### config.mk
export PLATFORM = ihp-sg13g2
export DESIGN_NAME = pipeline_ctrl_flat
export DESIGN_NICKNAME = d
export VERILOG_FILES = /design/src/rtl/pipeline_ctrl_if.sv /design/src/rtl/pipeline_ctrl.sv /design/src/flat_wrapper.sv
export SDC_FILE = /design/constraint.sdc
export NUM_CORES = 1
export LEC_CHECK = 0
export BUFFER_PORTS_ARGS = -buffer_cell sg13g2_buf_2
export CAP_MARGIN = 40
export CORE_MARGIN = 25
export CORE_UTILIZATION = 40
export CTS_CLUSTER_DIAMETER = 80
export DETAILED_ROUTE_END_ITERATION = 10
export PLACE_DENSITY_LB_ADDON = 0.12
export REMOVE_ABC_BUFFERS = 1
export SYNTH_ARGS = -nofsm -noshare
export SYNTH_HDL_FRONTEND = slang
export SYNTH_SLANG_ARGS = --single-unit
export TNS_END_PERCENT = 30
### constraint.sdc
create_clock -name CLK -period 2.65 [get_ports CLK]
set_input_delay 0.3975 -clock CLK [delete_from_list [all_inputs] [get_ports CLK]]
set_output_delay 0.3975 -clock CLK [all_outputs]
set_load 0.01 [all_outputs]
### src/rtl/pipeline_ctrl_if.sv
// Control bundle between the pipeline datapath and the stall/flush controller.
// The datapath drives the master side and the controller drives the slave side.
interface pipeline_ctrl_if #(
    parameter int unsigned CNT_W = 16
);
    logic             ihit;
    logic             dhit;
    logic             mem_dreq;
    logic             idex_memread;
    logic [4:0]       idex_rd;
    logic [4:0]       ifid_rs;
    logic [4:0]       ifid_rt;
    logic             branch_taken;
    logic             halt_mem;
    logic             pc_en;
    logic             ifid_en;
    logic             ifid_flush;
    logic             idex_en;
    logic             idex_flush;
    logic             exmem_en;
    logic             exmem_flush;
    logic             memwb_en;
    logic             memwb_flush;
    logic             dreq_mask;
    logic             halt_out;
    logic [CNT_W-1:0] stall_cnt;

    modport master (
        output ihit, dhit, mem_dreq, idex_memread, idex_rd, ifid_rs, ifid_rt,
               branch_taken, halt_mem,
        input  pc_en, ifid_en, ifid_flush, idex_en, idex_flush, exmem_en,
               exmem_flush, memwb_en, memwb_flush, dreq_mask, halt_out, stall_cnt
    );

    modport slave (
        input  ihit, dhit, mem_dreq, idex_memread, idex_rd, ifid_rs, ifid_rt,
               branch_taken, halt_mem,
        output pc_en, ifid_en, ifid_flush, idex_en, idex_flush, exmem_en,
               exmem_flush, memwb_en, memwb_flush, dreq_mask, halt_out, stall_cnt
    );
endinterface

### src/rtl/pipeline_ctrl.sv
// Stall/flush controller for the five-stage pipeline: reconciles split memory
// hits with sticky latches and decodes per-register enable/flush pairs.
module pipeline_ctrl #(
    parameter int unsigned CNT_W = 16
) (
    input logic            CLK,
    input logic            nRST,
    pipeline_ctrl_if.slave bus
);
    typedef enum logic {RUN, HALT} state_t;

    state_t           state, next_state;
    logic             ihit_q, dhit_q;
    logic             fe_ready, be_ready, step, lu;
    logic [CNT_W-1:0] cnt;

    assign fe_ready = bus.ihit | ihit_q;
    assign be_ready = ~bus.mem_dreq | bus.dhit | dhit_q;
    assign step     = (state == RUN) & fe_ready & be_ready;
    assign lu       = bus.idex_memread & (bus.idex_rd != 5'd0) &
                      ((bus.idex_rd == bus.ifid_rs) | (bus.idex_rd == bus.ifid_rt));

    always_ff @(posedge CLK or negedge nRST) begin
        if (!nRST) state <= RUN;
        else       state <= next_state;
    end

    always_comb begin
        next_state = state;
        if (state == RUN && step && bus.halt_mem) next_state = HALT;
    end

    // Flags remember a hit from one port while the other port is still outstanding.
    always_ff @(posedge CLK or negedge nRST) begin
        if (!nRST) begin
            ihit_q <= 1'b0;
            dhit_q <= 1'b0;
        end else if (state == RUN) begin
            if (step) begin
                ihit_q <= 1'b0;
                dhit_q <= 1'b0;
            end else begin
                ihit_q <= ihit_q | bus.ihit;
                dhit_q <= dhit_q | (bus.dhit & bus.mem_dreq);
            end
        end
    end

    always_ff @(posedge CLK or negedge nRST) begin
        if (!nRST)                                  cnt <= '0;
        else if (state == RUN && !step && cnt != '1) cnt <= cnt + 1'b1;
    end

    assign bus.stall_cnt = cnt;
    assign bus.dreq_mask = dhit_q;

    always_comb begin
        bus.pc_en       = 1'b0;
        bus.ifid_en     = 1'b0;
        bus.ifid_flush  = 1'b0;
        bus.idex_en     = 1'b0;
        bus.idex_flush  = 1'b0;
        bus.exmem_en    = 1'b0;
        bus.exmem_flush = 1'b0;
        bus.memwb_en    = 1'b0;
        bus.memwb_flush = 1'b0;
        bus.halt_out    = (state == HALT);
        if (state == RUN) begin
            if (!step) begin
                // Bubble into WB so a stalled instruction never writes twice.
                bus.memwb_en    = 1'b1;
                bus.memwb_flush = 1'b1;
            end else if (bus.halt_mem || bus.branch_taken) begin
                bus.pc_en       = bus.branch_taken & ~bus.halt_mem;
                bus.ifid_en     = 1'b1;
                bus.ifid_flush  = 1'b1;
                bus.idex_en     = 1'b1;
                bus.idex_flush  = 1'b1;
                bus.exmem_en    = 1'b1;
                bus.exmem_flush = 1'b1;
                bus.memwb_en    = 1'b1;
            end else if (lu) begin
                bus.idex_en     = 1'b1;
                bus.idex_flush  = 1'b1;
                bus.exmem_en    = 1'b1;
                bus.memwb_en    = 1'b1;
            end else begin
                bus.pc_en       = 1'b1;
                bus.ifid_en     = 1'b1;
                bus.idex_en     = 1'b1;
                bus.exmem_en    = 1'b1;
                bus.memwb_en    = 1'b1;
            end
        end
    end
endmodule
### src/flat_wrapper.sv
// flat-port wrapper written by rule: the top's interface ports become plain ports
module pipeline_ctrl_flat 
#(
    parameter int unsigned CNT_W = 16
)
  (CLK, nRST, bus_ihit, bus_dhit, bus_mem_dreq, bus_idex_memread, bus_idex_rd, bus_ifid_rs, bus_ifid_rt, bus_branch_taken, bus_halt_mem, bus_pc_en, bus_ifid_en, bus_ifid_flush, bus_idex_en, bus_idex_flush, bus_exmem_en, bus_exmem_flush, bus_memwb_en, bus_memwb_flush, bus_dreq_mask, bus_halt_out, bus_stall_cnt);
  pipeline_ctrl_if #(.CNT_W(CNT_W)) bus_i ();
  input logic CLK;
  input logic nRST;
  input wire logic [$bits(bus_i.ihit)-1:0] bus_ihit;
  input wire logic [$bits(bus_i.dhit)-1:0] bus_dhit;
  input wire logic [$bits(bus_i.mem_dreq)-1:0] bus_mem_dreq;
  input wire logic [$bits(bus_i.idex_memread)-1:0] bus_idex_memread;
  input wire logic [$bits(bus_i.idex_rd)-1:0] bus_idex_rd;
  input wire logic [$bits(bus_i.ifid_rs)-1:0] bus_ifid_rs;
  input wire logic [$bits(bus_i.ifid_rt)-1:0] bus_ifid_rt;
  input wire logic [$bits(bus_i.branch_taken)-1:0] bus_branch_taken;
  input wire logic [$bits(bus_i.halt_mem)-1:0] bus_halt_mem;
  output wire logic [$bits(bus_i.pc_en)-1:0] bus_pc_en;
  output wire logic [$bits(bus_i.ifid_en)-1:0] bus_ifid_en;
  output wire logic [$bits(bus_i.ifid_flush)-1:0] bus_ifid_flush;
  output wire logic [$bits(bus_i.idex_en)-1:0] bus_idex_en;
  output wire logic [$bits(bus_i.idex_flush)-1:0] bus_idex_flush;
  output wire logic [$bits(bus_i.exmem_en)-1:0] bus_exmem_en;
  output wire logic [$bits(bus_i.exmem_flush)-1:0] bus_exmem_flush;
  output wire logic [$bits(bus_i.memwb_en)-1:0] bus_memwb_en;
  output wire logic [$bits(bus_i.memwb_flush)-1:0] bus_memwb_flush;
  output wire logic [$bits(bus_i.dreq_mask)-1:0] bus_dreq_mask;
  output wire logic [$bits(bus_i.halt_out)-1:0] bus_halt_out;
  output wire logic [$bits(bus_i.stall_cnt)-1:0] bus_stall_cnt;
  assign bus_i.ihit = bus_ihit;
  assign bus_i.dhit = bus_dhit;
  assign bus_i.mem_dreq = bus_mem_dreq;
  assign bus_i.idex_memread = bus_idex_memread;
  assign bus_i.idex_rd = bus_idex_rd;
  assign bus_i.ifid_rs = bus_ifid_rs;
  assign bus_i.ifid_rt = bus_ifid_rt;
  assign bus_i.branch_taken = bus_branch_taken;
  assign bus_i.halt_mem = bus_halt_mem;
  assign bus_pc_en = bus_i.pc_en;
  assign bus_ifid_en = bus_i.ifid_en;
  assign bus_ifid_flush = bus_i.ifid_flush;
  assign bus_idex_en = bus_i.idex_en;
  assign bus_idex_flush = bus_i.idex_flush;
  assign bus_exmem_en = bus_i.exmem_en;
  assign bus_exmem_flush = bus_i.exmem_flush;
  assign bus_memwb_en = bus_i.memwb_en;
  assign bus_memwb_flush = bus_i.memwb_flush;
  assign bus_dreq_mask = bus_i.dreq_mask;
  assign bus_halt_out = bus_i.halt_out;
  assign bus_stall_cnt = bus_i.stall_cnt;
  pipeline_ctrl #(.CNT_W(CNT_W)) u_core (.CLK(CLK), .nRST(nRST), .bus(bus_i));
endmodule
==> metrics, run 1 <==
outcome=finished clean; Placement Setup Slack=1.109 ns; critical path startpoint category=input port; Setup violations, final=0; R2R cell count=5; leakage power total=149.1 nW; post-synth cell types=26; Slew HR=0.9051; P&R area growth vs syn=25.56%; post-CTS sizing=0; Mean Syn Cell Area=16.70 µm²; Flop pwr share=0.642; Crit Path Category=input port to output port; Pre-antenna DRT Iters=4; WP data arrival=1.14 ns; Synth top area share=0.4803; Fillers=299; Peak VDD IR=0.002245 V; WHS=0.2932 ns; vias in the first global route=1,038; min-delay src=u_core.ihit_q; Routed wire per std cell=25.98 µm; postcts setup bufs=0; largest net degree at the start of global routing=9; Tap Cells=0; Final Cycle Share=0.5816; cell row count=18; CTS buffer count=5; cell repeated most along the worst path=buf_2; Core Util, Final=0.5174; clock tree buffer depth=2; Comb pwr share=0.228; post-cts hold buffer count=0; total wire length=4442 µm; Max Clk Rate=648.9 MHz; share of layout cells above drive strength 1=0.3333; Clock Power Share=0.131; sequential area share after synthesis=0.4803; RSZ-0062 raised after global routing=no; via count=924; drt initial violations=54; total overflow reported by the global router=0; Clock Latency Late Sink=0.19 ns; Final Skew=0.009239 ns; Net Sw Frac=0.2408; Die Width=119.6 µm; Die ar.=14,300 µm²; die height=119.6 µm; Hold Crit Endpoint=u_core.ihit_q; Final Max Slew Viols=0; IO buf count=49; CTS Root Buffer Type=buf_2; Hold Path Class=flop to flop; clock slew at reported path FFs=0.06 ns; Synth Register Bits=19; pins over their fanout limit=0; Max FO, Critical Path=3; P_int=585.4 µW; pwr dens=317.0 nW/µm²; R2R Path Start=u_core.bus.stall_cnt[9]; actual slew at the worst max-slew pin=0.2379 ns; Max stage delay cell, worst path=a21oi_1; top post-synthesis cells by area=dfrbpq_1, a21oi_1, xnor2_1; Final WS setup=1.109 ns; # Max-Cap Violations=0; setup TNS=0 ns; Final min period=1.541 ns; max incr delay on CP=0.14 ns; initial cell density of the core=0.4120; Crit. End Element=output port; dominant cell type by area after synthesis=dfrbpq_1; CP Data Required Time=2.25 ns; remaining antenna violation count after routing=0; RD Place Congestion=0.5545; I/O pins=50; Mapped Cells=116; Clock Sinks=19; final net count=195; flop-to-flop setup slack=1.42 ns; switching power=185.8 µW; initial antenna violation count=0; global-route usage over all layers=0.04568; Synth Cell Area=1938 µm²; crit-path cells=buf_2 -> xor2_1 -> nor3_1 -> nand3_1 -> a21oi_1 -> a21o_1 -> buf_2; Yosys Warn Count=1; first-pass GRT wire length=6876 µm; CTS tree=built; H-tree level count=2; R2R Path End=u_core.bus.stall_cnt[13]; most frequent cell after synthesis=dfrbpq_1; top post-synthesis cells by count=dfrbpq_1, a21oi_1, nor2_1, nand2_1; ys flop type=dfrbpq_1; WHS Path Cells=2; vias per cell=5.404; post-detail-place hpwl=3685 µm; Fin. Hold Viols=0; Antenna Cells=0; Core Box Area=4703 µm²; Remaining DRCs=0
area by class of cell:
cell class,count,area [µm²],area share
clock inverters,1,5.443,0.002237
repair buffers,51,459.0,0.1887
clock buffers,5,45.36,0.01864
inverters,6,32.66,0.01342
flip-flops and latches,19,930.8,0.3826
multi-input cells,89,959.8,0.3945
sequential cells by signal (all words and copies together), names as in the netlist:
| name | flops |
|---|---|
| u_core.bus.halt_out | 1 |
| u_core.bus.stall_cnt | 16 |
| u_core.ihit_q | 1 |
| u_core.bus.dreq_mask | 1 |
power by group through the flow:
| stage | Clock (mW) | Sequential, mW | Combinational, mW |
|---|---|---|---|
| finish | 0.101 | 0.495 | 0.176 |
| global route | 0.116 | 0.503 | 0.196 |
| CTS | 0.103 | 0.496 | 0.180 |
| detailed placement | 0 | 0.503 | 0.180 |
| global placement | 0 | 0.500 | 0.178 |
| floorplan | 0 | 0.504 | 0.0801 |
cells by family (layout without fill, tap and decap cells):
kind of cell,after synthesis,count (layout),synth area share
xor+xnor,14,14,0.1049
mux,5,5,0.04682
simple gates,50,50,0.2406
flops,19,19,0.4803
buf+inv,8,63,0.02435
compound gates,20,20,0.1030
worst max-delay path by stage:
stage / startpoint / endpoint / cells past startpoint
floorplan: bus_mem_dreq / bus_idex_flush / 5
global placement: bus_idex_rd[3] / bus_idex_flush / 7
detailed placement: bus_idex_rd[0] / bus_idex_flush / 7
CTS: bus_idex_rd[0] / bus_idex_flush / 7
global route: bus_idex_rd[0] / bus_idex_flush / 7
finish: bus_idex_rd[0] / bus_idex_flush / 7
per-stage QoR:
stage	power (mW)	instances	instance area (µm²)
after global routing	0.8150	171	2433
after CTS	0.7798	171	2433
after global placement	0.6772	165	2382
after floorplan	0.5846	114	1923
after detailed placement	0.6829	165	2382
final	0.7714	171	2433
cells in the final DEF, fill, tap and decap left out:
cell      Yosys  final
buf_2         0     54
dfrbpq_1     19     19
a21oi_1      13     13
nor2_1       12     12
nand2_1       9      9
inv_1         6      7
xor2_1        7      7
xnor2_1       7      7
nand3_1       6      6
nand2b_1      5      5
mux2_1        5      5
nor3_1        3      3
a21o_1        3      3
nand4_1       3      3
nor2b_1       2      2
o21ai_1       2      2
and2_1        2      2
and4_1        2      2
buf_1         2      2
a21oi_2       1      1
or4_1         1      1
or3_1         1      1
nor4_2        1      1
nor3_2        1      1
a22oi_1       1      1
and3_1        1      1
nor4_1        1      1
critical path: cells and delay by family:
| family | cells | cell delay (ns) |
|---|---|---|
| AND/OR/NAND/NOR | 2 | 0.20 |
| XOR/XNOR | 1 | 0.11 |
| buffers and inverters | 2 | 0.17 |
| AO/OA/AOI/OAI | 2 | 0.28 |
per-layer routing:
metal / up-vias / wire, µm / track usage
Metal5: - / 0 / 0
Metal4: 0 / 15 / 0.001000
Metal3: 4 / 1990 / 0.07244
Metal2: 396 / 2437 / 0.1144
Metal1: 524 / - / -
No activity file was read; power rests on OpenSTA's default activity.
==> inputs of run 2 (changes only) <==
- ABC_AREA: default -> 1
- clock period: 2.65 -> 1.6 ns (I/O delays scaled with it)
==> run 2 against run 1 <==
Worst hold slack worse by 0.061 ns; area after synthesis grew 4.3%; first-iteration DRC count shrank 31%; sequential cell count stayed put; sequential power increased by 27%; power increased by 16%; via count grew 10%; core utilization rose by 4.4 points; sequential share of layout area down 3.4 points; routed wire length grew 1.1%; register-to-register slack got worse by 1.3 ns; largest cell class unchanged.
==> metrics, run 2 <==
critical path startpoint category=flop; pins over their fanout limit=0 (unchanged); XOR/XNOR Fraction of Synth Area=0.1508 (+0.04594); post-detail-place hpwl=3734 µm (+1.3%); initial antenna violation count=0 (unchanged); Mean Syn Cell Area=15.67 µm² (-6.2%); top post-synthesis cells by count=o21ai_1, dfrbpq_1, xnor2_1, nand2_1, inv_1; Final min period=1.500 ns; vias per cell=5.070 (-6.2%); RD Place Congestion=0.5647 (+1.8%); Crit. End Element=flop; Die ar.=14,660 µm² (+2.5%); CP top delay family=simple AND/OR/NAND/NOR gates; remaining antenna violation count after routing=0 (unchanged); Slew HR=0.9062 (+0.001049); compound-cell area share of the yosys netlist=0.1032 (+0.0002528); Die Width=121.1 µm (+1.2%); WHS=0.2317 ns (-0.06144 ns); max FFs per register=16 (unchanged); global-route usage over all layers=0.04360 (-0.002089); Antenna Cells=0 (unchanged); Final Cycle Share=0.9372; Clock Latency Late Sink=0.19 ns (about the same); final net count=225 (+15%); largest net degree at the start of global routing=9 (unchanged); Synth Cell Area=2021 µm² (+4.3%); cell row count=18 (unchanged); commonest non-fill, non-tap cell in the layout=buf_2; largest family of logic cells by synthesized area=simple AND/OR/NAND/NOR gates; I/O pins=50 (unchanged); CTS tree=built; via count=1,019 (+10%); total wire length=4490 µm (+1.1%); max incr delay on CP=0.20 ns (+0.06 ns); cell repeated most along the worst path=nor3_2; sequential area share after synthesis=0.4605 (-0.01984); pwr dens=332.9 nW/µm² (+5.0%); dominant cell type by area after synthesis=dfrbpq_1; ys flop type=dfrbpq_1; CTS buffer count=5 (unchanged); most frequent cell after synthesis=o21ai_1; switching power=128.6 µW (-31%); Yosys Warn Count=1 (unchanged); # Max-Cap Violations=0 (unchanged); Clock Power Share=0.250 (+0.119); post-synth cell types=20 (-23%); WP data arrival=1.56 ns (+0.42 ns); drt initial violations=37 (-31%); leakage power total=143.7 nW (-3.6%); Max stage delay cell, worst path=dfrbpq_2; Remaining DRCs=0 (unchanged); clock slew at reported path FFs=0.04 ns (-0.02 ns); total overflow reported by the global router=0 (unchanged); clock tree buffer depth=2 (unchanged); Mapped Cells=129 (+11%); die height=121.1 µm (+1.2%); simple-gate portion of the synthesized area=0.2163 (-0.02430); Routed wire per std cell=22.34 µm (-14%); first-pass GRT wire length=6595 µm (-4.1%); post-cts hold buffer count=0 (unchanged); most frequent cells in the layout=buf_2, o21ai_1, buf_1; worst path bufs/invs=1 (-1); share of layout cells above drive strength 1=0.3433 (+0.009950); H-tree level count=2 (unchanged); Flop pwr share=0.699 (+0.057); mux cell area share after synthesis=0 (-0.04682); R2R cell count=11 (+6); top post-synthesis cells by area=dfrbpq_1, xnor2_1, o21ai_1; Comb pwr share=0.052 (-0.176); outcome=finished clean; Tap Cells=0 (unchanged); Hold Path Class=input port to flop; Setup violations, final=0 (unchanged); Synth Register Bits=19 (unchanged); Pre-antenna DRT Iters=4 (unchanged); Core Util, Final=0.5612 (+0.04386); actual slew at the worst max-slew pin=0.2353 ns (-0.002632 ns); WHS Path Cells=3 (+1); Final Skew=0.002738 ns (-0.006501 ns); IO buf count=49 (unchanged); Peak VDD IR=0.007282 V (+220%); Core Box Area=4801 µm² (+2.1%); Net Sw Frac=0.1434 (-0.09748); CP Data Required Time=1.66 ns (-0.59 ns); CTS Root Buffer Type=buf_4; Fin. Hold Viols=0 (unchanged); WP depth=11 (+4); P&R area growth vs syn=33.30%; initial cell density of the core=0.4210 (+0.008976); crit-path cells=nand2_2 -> nor3_2 -> nand4_1 -> nor3_2 -> nand3_1 -> nor3_2 -> nand2b_2 -> nand2_2 -> buf_8 -> nand2_1 -> o21ai_1; Final Max Slew Viols=0 (unchanged); Max FO, Critical Path=8 (+5); Clock Sinks=19 (unchanged); Max Clk Rate=666.9 MHz; P_int=768.3 µW (+31%); Crit Path Category=flop to flop; Synth top area share=0.4605 (-0.01984); vias in the first global route=1,064 (+2.5%)
## run 2: changes by cell type after synthesis, moves of 5 or more
cell     previous run  this run
xnor2_1             7        17
nand2_1             9        15
a21oi_1            13         3
mux2_1              5         0
o21ai_1             2        20
inv_1               6        13
nor2_1             12         7
## run 2: repair_timing
item | CTS | global route
setup endpoints to repair | 0 | 11
setup buffers | 0 | 12
endpoints found under the hold margin | 0 | 0
resized for setup | 0 | 13
## run 2: per-layer routing
metal   track usage  wire length (µm)  vias to the layer above
Metal4            0                32                        0
Metal3      0.07710              2143                        4
Metal1            -                 -                      583
Metal2      0.09938              2314                      432
Metal5            0                 0                        -
## run 2: power groups by stage
stage               logic [mW]  clock network, mW  registers (mW)
CTS                     0.0462              0.227           0.626
detailed placement      0.0461                  0           0.633
finish                  0.0463              0.224           0.627
global route            0.0512              0.246           0.626
floorplan               0.0153                  0           0.634
global placement        0.0450                  0           0.633
## run 2: kinds of logic after synthesis
logic type | after synthesis
AND/OR/NAND/NOR | 48
AO/OA/AOI/OAI | 23
XOR/XNOR | 21
flip-flops | 19
buffers and inverters | 18
## run 2: worst register-to-register path, stage delays in order (launching register included)
cell,delay (ns)
dfrbpq_2,0.20
nand2_2,0.07
nor3_2,0.11
nand4_1,0.16
nor3_2,0.18
nand3_1,0.15
nor3_2,0.14
nand2b_2,0.07
nand2_2,0.09
buf_8,0.11
nand2_1,0.05
o21ai_1,0.04
## run 2: area by class of cell
cell class | count | area [µm²]
flip-flops and latches | 19 | 938.0
fillers | 284 | 2107
clock buffers | 5 | 72.58
multi-input cells | 92 | 954.4
inverters | 14 | 78.02
repair buffers | 70 | 645.9
clock inverters | 1 | 5.443
## run 2: path summary, 6_finish.rpt
| kind | from | end | slack [ns] |
|---|---|---|---|
| hold / removal | bus_dhit | u_core.bus.dreq_mask | 0.23 |
| max in group asynchronous | nRST | u_core.bus.stall_cnt[3] | 1.05 |
| setup reg to reg | u_core.bus.stall_cnt[0] | u_core.bus.stall_cnt[1] | 0.10 |
| min in group asynchronous | nRST | u_core.bus.stall_cnt[13] | 0.25 |
| setup / recovery | u_core.bus.stall_cnt[0] | u_core.bus.stall_cnt[1] | 0.10 |
| hold reg to reg | u_core.ihit_q | u_core.ihit_q | 0.29 |
## run 2: per-stage QoR
stage          power (mW)  std cells  instance area, µm²  TNS (ns)  worst slack, ns
2_1_floorplan      0.6493        125                1960         0         0.008153
3_3_place_gp       0.6785        183                2469         0          0.09120
3_5_place_dp       0.6796        183                2469         0          0.02105
4_1_cts            0.8996        189                2547         0          0.01568
5_1_grt            0.9232        201                2694   -0.1981         -0.02767
6_report           0.8970        201                2694         0           0.1004
==> inputs of run 3 (changes only) <==
- ABC_AREA: 1 -> 0
==> run 3 against run 2 <==
Power rose by 42%; maximum frequency rose by 20%; register-to-register slack gained 0.28 ns; final area is 9.7% lower; cell count down 15%; non-clock buffer count decreased by 19; critical path type is now flop to output port; count of clock-buffer cells in the layout did not move; clock skew up 0.0029 ns; worst hold slack about the same; combinational power increased to 6.3 times the previous value.
==> metrics, run 3 (synthesis results as in run 1) <==
outcome=finished clean; WP data arrival=1.01 ns (-0.55 ns); final net count=195 (-13%); Remaining DRCs=0 (unchanged); pwr dens=525.1 nW/µm² (+58%); vias in the first global route=1,009 (-5.2%); Setup violations, final=0 (unchanged); Core Box Area=4703 µm² (-2.0%); initial cell density of the core=0.4120 (-0.008976); Flop pwr share=0.642 (-0.057); CP Data Required Time=1.36 ns (-0.30 ns); post-detail-place hpwl=3780 µm (+1.2%); CTS tree=built; Max FO, Critical Path=8 (unchanged); global-route usage over all layers=0.04489 (+0.001294); switching power=307.7 µW (+140%); Clock Power Share=0.129 (-0.121); Metal4 Use GR=0.003668 (+0.003668); critical path startpoint category=flop; share of layout cells above drive strength 1=0.3333 (-0.009950); via count=970 (-4.8%); commonest non-fill, non-tap cell in the layout=buf_2; post-CTS sizing=0 (unchanged); most used routing layer=Metal2; Metal2 usage in global routing=0.1087 (+0.009324); Slew HR=0.9025 (-0.003662); Final Cycle Share=0.7836 (-0.1536); leakage power total=153.0 nW (+6.5%); Peak VDD IR=0.01470 V (+100%); first-pass GRT wire length=6739 µm (+2.2%); RD Place Congestion=0.5660 (+0.23%); Routed wire per std cell=26.24 µm (+17%); Final Skew=0.005637 ns (+0.002899 ns); Max Clk Rate=797.6 MHz (+20%); total overflow reported by the global router=0 (unchanged); clock slew at reported path FFs=0.06 ns (+0.02 ns); Metal3 GRT Util=0.07194 (-0.005161); clock tree buffer depth=2 (unchanged); I/O pins=50 (unchanged); setup TNS=0 ns (unchanged); Final min period=1.254 ns (-0.2458 ns); die height=119.6 µm (-1.2%); CTS Root Buffer Type=buf_2; Crit. End Element=output port; IO buf count=49 (unchanged); drt initial violations=41 (+11%); postcts setup bufs=0 (unchanged); pins over their fanout limit=0 (unchanged); Core Util, Final=0.5174 (-0.04386); vias per cell=5.673 (+12%); most frequent cells in the layout=buf_2, dfrbpq_1, a21oi_1; Pre-antenna DRT Iters=4 (unchanged); WHS=0.2322 ns (+0.0004710 ns); Comb pwr share=0.229 (+0.177); total power=1.278 mW (+42%); P_int=969.8 µW (+26%); cell row count=18 (unchanged); Clock Latency Late Sink=0.19 ns (about the same); largest net degree at the start of global routing=9 (unchanged); P&R area growth vs syn=25.56%; RSZ-0062 raised after global routing=no; H-tree level count=2 (unchanged); Fin. Hold Viols=0 (unchanged); initial antenna violation count=0 (unchanged); post-cts hold buffer count=0 (unchanged); Tap Cells=0 (unchanged); Net Sw Frac=0.2408 (+0.09746); Final Max Slew Viols=0 (unchanged); Die Width=119.6 µm (-1.2%); actual slew at the worst max-slew pin=0.2445 ns (+0.009184 ns); max FFs per register=16 (unchanged); remaining antenna violation count after routing=0 (unchanged); CTS buffer count=5 (unchanged); Crit Path Category=flop to output port; Hold Path Class=input port to flop; total wire length=4487 µm (about the same); Die ar.=14,300 µm² (-2.4%); # Max-Cap Violations=0 (unchanged); Clock Sinks=19 (unchanged); Antenna Cells=0 (unchanged)
-- run 3: area by class of cell --
| type | count | area [µm²] |
|---|---|---|
| clock buffer | 5 | 45.36 |
| clock inverter | 1 | 5.443 |
| fill | 277 | 2270 |
| inverter | 6 | 32.66 |
| multi-input combinational | 89 | 959.8 |
| sequential | 19 | 930.8 |
| timing repair buffer | 51 | 459.0 |
-- run 3: worst max-delay path, cell delays in order (launching register included) --
cell,delay (ns)
dfrbpq_1,0.26
a21oi_1,0.12
nand2b_1,0.11
inv_1,0.10
nand2b_1,0.07
a21oi_1,0.06
buf_2,0.10
-- run 3: worst paths after layout --
path                       slack (ns)  cells after the start               startpoint                        to
min reg2reg                      0.30                      2            u_core.ihit_q             u_core.ihit_q
max                              0.35                      6      u_core.bus.halt_out                 bus_pc_en
min                              0.23                      3                 bus_dhit      u_core.bus.dreq_mask
max reg2reg                      0.38                      5  u_core.bus.stall_cnt[9]  u_core.bus.stall_cnt[13]
max in group asynchronous        1.00                      2                     nRST   u_core.bus.stall_cnt[8]
min in group asynchronous        0.30                      1                     nRST   u_core.bus.stall_cnt[0]
-- run 3: metrics by stage --
step | cells | area (µm²) | setup slack, ns
2_1_floorplan | 114 | 1923 | 0.4811
3_3_place_gp | 165 | 2382 | 0.3813
3_5_place_dp | 165 | 2382 | 0.3761
4_1_cts | 171 | 2433 | 0.3382
5_1_grt | 171 | 2433 | 0.2214
6_report | 171 | 2433 | 0.3462
-- run 3: layer usage --
layer / share of wire / wire length, µm
Metal2: 0.53 / 2377
Metal3: 0.44 / 1968
Metal4: 0.031 / 141
Metal5: 0 / 0
-- run 3: power groups by stage --
| stage | Clock, mW | Sequential [mW] | Combinational (mW) |
|---|---|---|---|
| floorplan | 0 | 0.835 | 0.133 |
| global placement | 0 | 0.829 | 0.295 |
| detailed placement | 0 | 0.832 | 0.298 |
| CTS | 0.171 | 0.821 | 0.300 |
| global route | 0.192 | 0.831 | 0.326 |
| finish | 0.165 | 0.820 | 0.292 |
